===== config.mk =====
export PLATFORM = ihp-sg13g2
export DESIGN_NAME = fifo_reader_64
export DESIGN_NICKNAME = d
export VERILOG_FILES = /design/src/rtl/generic_router_pkg.sv /design/src/rtl/fifo_reader_buf.sv /design/src/rtl/fifo_reader_64.sv
export SDC_FILE = /design/constraint.sdc
export NUM_CORES = 1
export LEC_CHECK = 0
export ABC_AREA = 1
export BUFFER_PORTS_ARGS = -buffer_cell sg13g2_buf_2
export CAP_MARGIN = 15
export CORE_ASPECT_RATIO = 1.1
export CORE_MARGIN = 35
export CORE_UTILIZATION = 53
export CTS_BUF_LIST = sg13g2_buf_8
export CTS_CLUSTER_SIZE = 6
export DETAILED_ROUTE_END_ITERATION = 12
export GPL_TIMING_DRIVEN = 0
export MAX_ROUTING_LAYER = Metal4
export PLACE_DENSITY = 0.77
export SLEW_MARGIN = 30
export SYNTH_ARGS = -nofsm -noshare
export SYNTH_HDL_FRONTEND = slang
export SYNTH_SLANG_ARGS = --single-unit

===== constraint.sdc =====
create_clock -name clk -period 2.09 [get_ports clk]
set_input_delay 0.209 -clock clk [delete_from_list [all_inputs] [get_ports clk]]
set_output_delay 0.209 -clock clk [all_outputs]
set_load 0.02 [all_outputs]

===== src/rtl/generic_router_pkg.sv =====
// Shared constants and types for the generic_router drain path.
package generic_router_pkg;

  localparam int unsigned ROUTER_WORD_W     = 64;
  localparam int unsigned FIFO_READER_SLOTS = 3;
  localparam int unsigned SLOT_PTR_W        = 2;

  typedef logic [ROUTER_WORD_W-1:0] router_word_t;

  // Advance a slot pointer, wrapping after the last slot.
  function automatic logic [SLOT_PTR_W-1:0] slot_next(input logic [SLOT_PTR_W-1:0] p);
    return (p == SLOT_PTR_W'(FIFO_READER_SLOTS - 1)) ? '0 : p + SLOT_PTR_W'(1);
  endfunction

endpackage


===== src/rtl/fifo_reader_buf.sv =====
// 3-entry circular prefetch storage: write at tail, read at head.
// With FIFO_READER_PARITY_EN each entry also keeps a parity bit taken at capture.
module fifo_reader_buf
  import generic_router_pkg::*;
#(
  parameter int unsigned WIDTH = ROUTER_WORD_W
) (
  input  logic             clk,
  input  logic             reset,
  input  logic             wr_en,
  input  logic [WIDTH-1:0] wr_data,
  input  logic             rd_adv,
  output logic [WIDTH-1:0] rd_data
`ifdef FIFO_READER_PARITY_EN
  ,
  output logic             rd_parity
`endif
);

  logic [WIDTH-1:0]      mem_q [FIFO_READER_SLOTS];
  logic [WIDTH-1:0]      mem_d [FIFO_READER_SLOTS];
  logic [SLOT_PTR_W-1:0] head_q, head_d;
  logic [SLOT_PTR_W-1:0] tail_q, tail_d;
`ifdef FIFO_READER_PARITY_EN
  logic                  par_q [FIFO_READER_SLOTS];
  logic                  par_d [FIFO_READER_SLOTS];
`endif

  always_comb begin
    head_d = head_q;
    tail_d = tail_q;
    mem_d  = mem_q;
`ifdef FIFO_READER_PARITY_EN
    par_d  = par_q;
`endif
    if (wr_en) begin
      mem_d[tail_q] = wr_data;
`ifdef FIFO_READER_PARITY_EN
      par_d[tail_q] = ^wr_data;
`endif
      tail_d = slot_next(tail_q);
    end
    if (rd_adv) begin
      head_d = slot_next(head_q);
    end
  end

  // Pointers reset; payload storage is intentionally left uncleared.
  always_ff @(posedge clk) begin
    if (reset) begin
      head_q <= '0;
      tail_q <= '0;
    end else begin
      head_q <= head_d;
      tail_q <= tail_d;
    end
  end

  always_ff @(posedge clk) begin
    mem_q <= mem_d;
`ifdef FIFO_READER_PARITY_EN
    par_q <= par_d;
`endif
  end

  assign rd_data = mem_q[head_q];
`ifdef FIFO_READER_PARITY_EN
  assign rd_parity = par_q[head_q];
`endif

endmodule


===== src/rtl/fifo_reader_64.sv =====
// Drain side of the router FIFO: pops words, prefetches up to 3, streams them out.
// Optional FIFO_READER_PARITY_EN adds a registered even-parity output.
module fifo_reader_64
  import generic_router_pkg::*;
#(
  parameter int unsigned WIDTH = ROUTER_WORD_W
) (
  input  logic             clk,
  input  logic             reset,
  input  logic             empty,
  output logic             pop,
  input  logic [WIDTH-1:0] mem_rd_data,
  output logic             out_valid,
  input  logic             out_ready,
  output logic [WIDTH-1:0] out_data,
  output logic             busy
`ifdef FIFO_READER_PARITY_EN
  ,
  output logic             out_parity
`endif
);

  localparam int unsigned OCC_W  = 2;
  localparam int unsigned FILL_W = 3;

  logic [OCC_W-1:0]  occ_q, occ_d;
  logic              inflight_q, inflight_d;
  logic [FILL_W-1:0] fill_c;
  logic              fire_c;

  assign out_valid = (occ_q != '0);
  assign busy      = (occ_q != '0) || inflight_q;

  // pop looks only at registered fill level and empty, never at out_ready.
  always_comb begin
    fill_c     = FILL_W'(occ_q) + FILL_W'(inflight_q);
    pop        = !reset && !empty && (fill_c < FILL_W'(FIFO_READER_SLOTS));
    fire_c     = out_valid && out_ready;
    inflight_d = pop;
    occ_d      = OCC_W'(fill_c - FILL_W'(fire_c));
  end

  always_ff @(posedge clk) begin
    if (reset) begin
      occ_q      <= '0;
      inflight_q <= 1'b0;
    end else begin
      occ_q      <= occ_d;
      inflight_q <= inflight_d;
    end
  end

  fifo_reader_buf #(
    .WIDTH (WIDTH)
  ) u_buf (
    .clk       (clk),
    .reset     (reset),
    .wr_en     (inflight_q),
    .wr_data   (mem_rd_data),
    .rd_adv    (fire_c),
    .rd_data   (out_data)
`ifdef FIFO_READER_PARITY_EN
    ,
    .rd_parity (out_parity)
`endif
  );

endmodule


-- Yosys cells after proc, flatten, opt, wreduce, memory -nomap -nowiden
Cells that the tools add are included.
- bits in registers: 199
- output and inout port bits: 67
- add/subtract/negate cells: 4
- $lt $le $gt $ge: 4
- eq/ne operators: 2
- muxes and demuxes: 8
- bitwise logic cells: 2
- reductions and logical operators: 8
- operators by type and width (kind ; count):
    bitwise mux 192 bit ; 1
    2-to-1 mux 64 bit ; 3
    binary-select mux 64 bit (select 2 bit) ; 1
    demux 64 bit (select 2 bit) ; 1
    greater-or-equal comparator 3 bit (second input constant) ; 2
    inverter 2 -> 3 bit ; 2
    adder 2 x 1 -> 2 bit (second input constant) ; 2
    equality test 2 bit (second input constant) ; 2
    logical AND 1 bit ; 4
    2-to-1 mux 2 bit ; 2
    adder 2 x 1 -> 3 bit ; 1
    less-than comparator 3 x 1 -> 1 bit (second input constant) ; 1
    less-than comparator 3 x 2 -> 1 bit (second input constant) ; 1
    logical NOT 1 bit ; 2
    nonzero test 2 bit ; 1
    subtractor 2 x 1 -> 2 bit ; 1
    logical OR 1 bit ; 1

-- Longest topological paths before layout
Gate-level depths: netlist of the first run.
- word-level depth: 6
- depth in mapped cells: 8
- depth with buffers taken out: 6

-- Modules after synthesis
From an unflattened synthesis of the first run, not the netlist that was laid out.
- cells, all modules: 1170
- area, all modules: 17984.3 um^2
- by module, submodules not included (module ; instances ; cells an instance ; area each (um^2) ; sequential area each (um^2)):
    fifo_reader_buf ; 1 ; 1144 ; 17636.0 ; 9601.8
    fifo_reader_64 ; 1 ; 26 ; 348.4 ; 147.0

-- Least setup slack after synthesis of the first run
Ideal clock, no wire load.
- kind: reg-to-output
- start: register u_buf.head_q[0]
- end: output out_data[10]
- data arrival time: 0.679 ns
- required time: 1.881 ns
- setup slack: 1.202 ns
- cell stages (with the launch flop): 6
- cell sequence: dfrbpq_1 -> nor2b_1 -> buf_2 -> buf_2 -> nand2_1 -> nand3_1
- word-level cells in the longest chain between the ends: 4
- RTL lines (item ; line ; text):
    start, declared ; fifo_reader_buf.sv:22 ; logic [SLOT_PTR_W-1:0] head_q, head_d;
    start signal, assigned ; fifo_reader_buf.sv:51 ; head_q <= '0;
    start signal, assigned ; fifo_reader_buf.sv:54 ; head_q <= head_d;
    inverter 2 -> 3 bit (implied by the code) ; fifo_reader_buf.sv:66 ; assign rd_data = mem_q[head_q];
    binary-select mux 64 bit (select 2 bit) ; fifo_reader_buf.sv:66 ;
    2-to-1 mux 64 bit (implied by the code) (2 in a row) ; fifo_reader_buf.sv:66 ;
    end, declared ; fifo_reader_64.sv:15 ; output logic [WIDTH-1:0] out_data,
Every way passes these cells. The select of a mux whose other input is x is not followed.

-- Final worst setup path of the first run
- start: register u_buf.head_q[1]
- end: output out_data[28]
Same word-level chain as after synthesis.

==> metrics.md, run 1 <==
| Metric | Value |
|---|---|
| Status | `finished, violations left` |
| Failing checks | `max-fanout violations` |
| Yosys top cell area share | `59.6%` |
| Worst Skew | `a little over 0.007 ns` |
| Crit path top cell by count | `buf_2` |
| Synth unique cells | `21` |
| Delay-heaviest family, CP | `buffers and inverters` |
| Fin crit period | `about 1.8 ns` |
| Routed vias | `approximately 7600` |
| Synth top area cells | `dfrbpq_1 60%, nand2_1 17%, o21ai_1 11%` |
| Io pins | `135` |
| Initial antenna violation count | `0` |
| Core area | `about 30000 sq um` |
| Nature of the critical path endpoint | `output pin` |
| Max-fanout violation count | `1` |
| Max Buffers Root-to-Sink | `3` |
| # setup viols final | `0` |
| Total global routing overflow | `0` |
| Worst EP arrival | `approximately 1.6 ns` |
| RePlAce Congestion | `0.678` |
| Wirelength per Cell | `approximately 25 um` |
| Fmax | `552 MHz` |
| Most common cell in the netlist | `nand2_1` |
| # DRC | `0` |
| Setup_tns | `0 ns` |
| Row count | `47` |
| Initial Util | `a little under three fifths` |
| # fillers | `1486` |
| DIE AREA | `between 60000 and 70000 sq um` |
| Placed Cells incl. Taps | `roughly 1400` |
| Maxcap violations | `0` |
| Total clock buffers created by CTS | `49` |
| Crit start category | `register` |
| Synth area leader | `dfrbpq_1` |
| Setup bufs post-CTS | `0` |
| Crit path buffers/inverters | `5` |
| H-tree levels | `5` |
| Via density per instance | `between 5 and 6` |
| Final Max Slew Viols | `0` |
| Top_reg_cell synth | `dfrbpq_1` |
| Syn avg cell area | `roughly 16 sq um` |
| Die extent in x | `237 um` |
| Vias in the first global route | `7980` |
| YS warnings | `1` |
| FF+latch count, synth | `~200` |
| Final Hold Vio Count | `0` |
| Clock sink total | `199` |
| Max incr delay on CP | `0.21 ns` |
| WL Metal4 | `roughly 980 um` |
| Mapped Cells | `about 1000` |
| Total GRT Usage | `about 11%` |
| Share of layout cells above drive strength 1 | `16.8%` |
| Leak Pwr | `0.681 uW` |
| Tapcells | `0` |
| Clock Tree Root | `buf_8` |
| # port buffers | `between 100 and 150` |
| First-pass GRT wire length | `between 50 and 60 mm` |
| Worst hold path class | `primary input to register` |
| Post-cts hold buffer count | `0` |
| CP required | `~1.9 ns` |
| DRT Metal2 WL | `19.2 mm` |
| Commonest cells in the synthesized netlist | `387 x nand2_1, 199 x dfrbpq_1, 196 x o21ai_1` |
| RSZ-0062 raised after global routing | `false` |
| Peak supply drop | `0.00911 V` |
| ANT cells | `0` |
| Peak fanout along the critical path | `8` |
| P per Cell Area | `a little under 600 nW/um^2` |
| CTS tree | `done` |
| Crit path kind | `register to output pin` |
| Clock slew at reported path FFs | `0.03 ns` |
| Worst-path cell chain | `nor2b_1, buf_2, buf_1, buf_2, buf_1, nand2_1, nand3_1, buf_2` |
| CP max-delay cell | `dfrbpq_1` |
| Largest net degree at the start of global routing | `17` |
| Crit share post-route | `about 87%` |
| Routed wl Metal3 | `between 15 and 20 mm` |
| Skew-Pair Late Insertion Delay | `a little over 0.3 ns` |
| Initial drt markers | `466` |
| Post-synthesis sequential area ratio | `a little under 60%` |
| Total chip power | `between 10000 and 15000 uW` |
| Fin cells | `roughly 1500` |
| Hpwl dp | `roughly 28 mm` |
| Die Y | `about 250 um` |
| Post-CTS Resized | `0` |
| Max-slew headroom | `about nine tenths` |
| Final #Nets | `~1500` |
| Mapped Area | `around 16000 sq um` |
| Sequential cell area | `~9700 sq um` |
| 1st-pass router iterations | `5` |
| WHS | `approximately 0.028 ns` |
| Drt total wl | `between 30 and 40 mm` |
| Multi-input logic area | `about 5400 sq um` |
| Layout area overhead | `26.3%` |
| Final ANT Viol Nets | `0` |
| Least-Margin Pin Slew | `approximately 0.26 ns` |
-- registers in the layout, indices dropped and copies added (netlist names) --
| name | flops |
|---|---|
| inflight_q | 1 |
| occ_q | 2 |
| u_buf.mem_q | 192 |
| u_buf.head_q | 2 |
| u_buf.tail_q | 2 |
-- metrics by stage --
stage / area (sq um) / utilization, % / worst slack (ns)
after floorplan: 17800 / - / 1.20
after global placement: 19000 / 64.0 / 0.900
after detailed placement: 19500 / 65.6 / 0.583
after CTS: 20600 / 69.6 / 0.228
after global routing: 20600 / 69.6 / 0.0889
final: 20600 / 69.6 / 0.277
-- cells in the final DEF, fill, tap and decap left out --
cell      instances
buf_4            40
nor2_2            1
buf_2           150
buf_1            71
inv_1            79
tiehi           199
inv_2             1
nor3_1            2
dfrbpq_1        199
nor2b_1           2
a22oi_1           2
nand2_1         387
buf_8            50
nor2_1            6
xnor2_1           1
o21ai_1         196
nor2b_2           1
a21oi_1           5
nand2_2           2
nand3_1          64
or2_1             1
-- metal layers --
layer	track usage, %	share of wire [%]	up-vias
Metal5	-	0	-
Metal1	-	-	4084
Metal2	19.6	53	3384
Metal3	12.9	44	156
Metal4	0	2.7	0
-- worst register-to-register path, stage delays in order (launching register included) --
cell and delay, ns:
dfrbpq_1 0.18, buf_8 0.08, inv_2 0.04, nor2_2 0.04, nand2_2 0.04, buf_4 0.10
buf_1 0.23, buf_4 0.18, buf_1 0.19, nand2_1 0.10, o21ai_1 0.06
-- cell type report --
cell class              count  share of cell area, %
clock buffers              49                   5.60
flip-flops and latches    199                   47.2
tie cells                 199                   6.99
inverters                  73                   1.93
repair buffers            197                   8.10
plain buffers              65                   3.91
clock inverters             7                  0.185
multi-input cells         670                   26.1
-- logic make-up (layout without fill, tap and decap cells) --
logic type	after synthesis	in the layout	share of synthesized area, %
AOI/OAI and AO/OA	203	203	11.3
xor gates and xnor gates	1	1	0.0888
buffers and inverters	138	391	7.38
DFF	199	199	59.6
other	1	199	0.0444
and+or+nand+nor	466	466	21.6
-- power by group --
| part | internal (uW) | total [uW] | switching [uW] |
|---|---|---|---|
| Clock | 1730 | 2790 | 1060 |
| Combinational | 886 | 2310 | 1420 |
| Sequential | 6570 | 6940 | 370 |
| Total | 9180 | 12000 | 2860 |
-- path summary, 6_finish.rpt --
path / to / slack (ns) / from / cells after the start
max: out_data[28] / 0.28 / u_buf.head_q[1] / 8
max reg2reg: u_buf.mem_q[118] / 0.71 / inflight_q / 10
min: inflight_q / 0.03 / empty / 2
min reg2reg: u_buf.mem_q[72] / 0.28 / u_buf.mem_q[72] / 2
Power figures use the tool's default switching activity.
==> run 2: changes to the inputs <==
- CORE_UTILIZATION: 53 -> 40
- CTS_BUF_LIST: sg13g2_buf_8 -> sg13g2_buf_8 sg13g2_buf_16
- PLACE_DENSITY: 0.77 -> unset
==> run 2 against run 1 <==
  * The flow still finishes with violations (max-fanout violations)
  * Fmax shrank 0.30%
  * Core utilization shrank 17 points
  * Sequential power is essentially flat
  * Critical endpoint is now out_data[27]
  * First-iteration DRC count shrank 32%
  * Die area grew 23%
==> metrics.md, run 2 (synthesized netlist as in run 1, its figures left out) <==
| Metric | Value |
|---|---|
| Crit path kind | `register to output pin` |
| Clock sink total | `199 (unchanged)` |
| Share of layout cells above drive strength 1 | `17.0% (+0.17 points)` |
| Initial Util | `40.8% (-14 points)` |
| Peak supply drop | `0.0125 V (+37%)` |
| Clock slew at reported path FFs | `0.03 ns (about the same)` |
| Via density per instance | `5.14 (-1.7%)` |
| Commonest non-fill, non-tap cell in the layout | `nand2_1` |
| Row count | `55 (+17%)` |
| # port buffers | `134 (unchanged)` |
| Most frequent cells in the layout | `387 x nand2_1, 199 x dfrbpq_1, 199 x tiehi` |
| Clock Tree Root | `buf_8` |
| Routed wl Metal3 | `17.6 mm (+9.3%)` |
| # setup viols final | `0 (unchanged)` |
| Hold Path End | `u_buf.mem_q[88]` |
| Status | `finished, violations left` |
| DIE AREA | `74100 sq um (+23%)` |
| Skew-Pair Late Insertion Delay | `0.38 ns (+0.07 ns)` |
| Final Max Slew Viols | `0 (unchanged)` |
| Largest Register | `u_buf.mem_q` |
| Initial drt markers | `319 (-32%)` |
| Max-fanout violation count | `1 (unchanged)` |
| Delay-heaviest family, CP | `buffers and inverters` |
| Setup bufs post-CTS | `0 (unchanged)` |
| Largest net degree at the start of global routing | `17 (unchanged)` |
| CP max-delay cell | `dfrbpq_1` |
| H-tree levels | `5 (unchanged)` |
| Worst EP arrival | `1.61 ns (about the same)` |
| R2R Path Start | `inflight_q` |
| Metal4 GRT Util | `0% (unchanged)` |
| Max Buffers Root-to-Sink | `3 (unchanged)` |
| RePlAce Congestion | `0.666 (-1.7%)` |
| DRT Metal2 WL | `19.9 mm (+3.7%)` |
| Layout area overhead | `28.8%` |
| Wirelength per Cell | `26.1 um (+5.1%)` |
| Total chip power | `12700 uW (+5.6%)` |
| Core area | `40000 sq um (+35%)` |
| Max FFs per register | `192 (unchanged)` |
| RSZ-0062 raised after global routing | `false` |
| Total clock buffers created by CTS | `49 (unchanged)` |
| Die extent in x | `263 um (+11%)` |
| Hpwl dp | `29.5 mm (+4.9%)` |
| Final ANT Viol Nets | `0 (unchanged)` |
| Hold Path Origin | `mem_rd_data[24]` |
| Setup_tns | `0 ns (unchanged)` |
| Reg2Reg Depth | `10 (unchanged)` |
| Total global routing overflow | `0 (unchanged)` |
| WL Metal4 | `700 um (-29%)` |
| Peak fanout along the critical path | `8 (unchanged)` |
| Multi-input logic area | `5380 sq um (unchanged)` |
| Maxcap violations | `0 (unchanged)` |
| First-pass GRT wire length | `57.4 mm (+4.4%)` |
| Gr busiest metal | `Metal2` |
| Crit path buffers/inverters | `5 (unchanged)` |
| CP required | `1.88 ns (about the same)` |
| Worst-path cell chain | `nor2b_1, buf_2, buf_2, buf_2, buf_1, nand2_1, nand3_1, buf_2` |
| P per Cell Area | `604 nW/um^2 (+3.6%)` |
| Fin crit period | `1.82 ns (+0.00540 ns)` |
| Final #Nets | `1525 (+0.20%)` |
| Io pins | `135 (unchanged)` |
| # fillers | `2335 (+57%)` |
| Failing checks | `max-fanout violations` |
| Worst Skew | `0.00985 ns (+0.00265 ns)` |
| Total GRT Usage | `9.28% (-1.7 points)` |
| Tapcells | `0 (unchanged)` |
| Routed vias | `7513 (-1.5%)` |
| Crit share post-route | `87.0% (+0.26 points)` |
| Leak Pwr | `1.30 uW (+91%)` |
| WHS Path Cells | `3 (+1)` |
| GR Layer Usage Metal3 | `11.4% (-1.5 points)` |
| Drt total wl | `38.2 mm (+5.3%)` |
| CTS tree | `done` |
| # DRC | `0 (unchanged)` |
| Least-Margin Pin Slew | `0.293 ns (+0.0322 ns)` |
| Worst hold path class | `primary input to register` |
| Max-slew headroom | `88.3% (-1.3 points)` |
| Sequential cell area | `9750 sq um (unchanged)` |
| Crit path top cell by count | `buf_2` |
| R2R Setup Slk | `0.66 ns (-0.05 ns)` |
| Fmax | `550 MHz (-0.30%)` |
| Max incr delay on CP | `0.21 ns (about the same)` |
| Vias in the first global route | `8124 (+1.8%)` |
| Final Hold Vio Count | `0 (unchanged)` |
| 1st-pass router iterations | `4 (-1)` |
| Initial antenna violation count | `0 (unchanged)` |
| ANT cells | `0 (unchanged)` |
| Grt Metal2 use | `16.0% (-3.6 points)` |
| Crit start category | `register` |
| R2R Path End | `u_buf.mem_q[84]` |
| Nature of the critical path endpoint | `output pin` |
| Die Y | `282 um (+11%)` |
==> run 2: final cells by class <==
class                   count  area share (%)
multi-input cells         670            25.6
tie cells                 199            6.86
clock buffers              49            7.14
clock inverters             7           0.181
inverters                  73            1.90
flip-flops and latches    199            46.3
repair buffers            200            8.20
plain buffers              65            3.84
==> run 2: worst max path at each step <==
stage                          from      endpoint  slack (ns)  depth (start not counted)
finish              u_buf.head_q[1]  out_data[27]        0.27                          8
global route        u_buf.head_q[1]  out_data[27]        0.03                          8
CTS                 u_buf.head_q[1]  out_data[27]        0.07                          8
detailed placement  u_buf.head_q[1]  out_data[27]        0.46                          8
global placement    u_buf.head_q[0]  out_data[61]        0.85                          6
floorplan           u_buf.head_q[0]  out_data[10]        1.20                          5
==> run 2: per-stage QoR <==
stage / cell area [sq um] / setup WS (ns) / hold slack [ns] / utilization (%) / instances
CTS: 21000 / 0.0673 / 0.00268 / 52.6 / 1462
finish: 21100 / 0.271 / 0.0420 / 52.6 / 1462
global route: 21100 / 0.0327 / 0.00529 / 52.6 / 1462
detailed placement: 19500 / 0.465 / 0.281 / 48.6 / 1403
global placement: 19000 / 0.853 / 0.277 / 47.5 / 1340
floorplan: 17800 / 1.20 / 0.262 / - / 1206
==> run 2: tightest hold or removal path, stage by stage <==
cell and delay (ns):
buf_2 0.06, inv_1 0.06, o21ai_1 0.06
==> run 2: timing repair <==
action                     CTS  global route
setup endpoints to repair    0            18
hold buffers                 3             0
hold endpoints to repair     4             0
resized for setup            0             3
==> run 2: power by group <==
group          internal [uW]  switching [uW]
clock network           2280            1180
registers               6570             359
logic                    893            1430
total                   9740            2970
==> run 2: layer usage <==
layer   vias to the layer above  share of wire, %
Metal2                     3309                52
Metal3                      114                46
Metal5                        -                 0
Metal4                        0               1.8
Metal1                     4090                 -
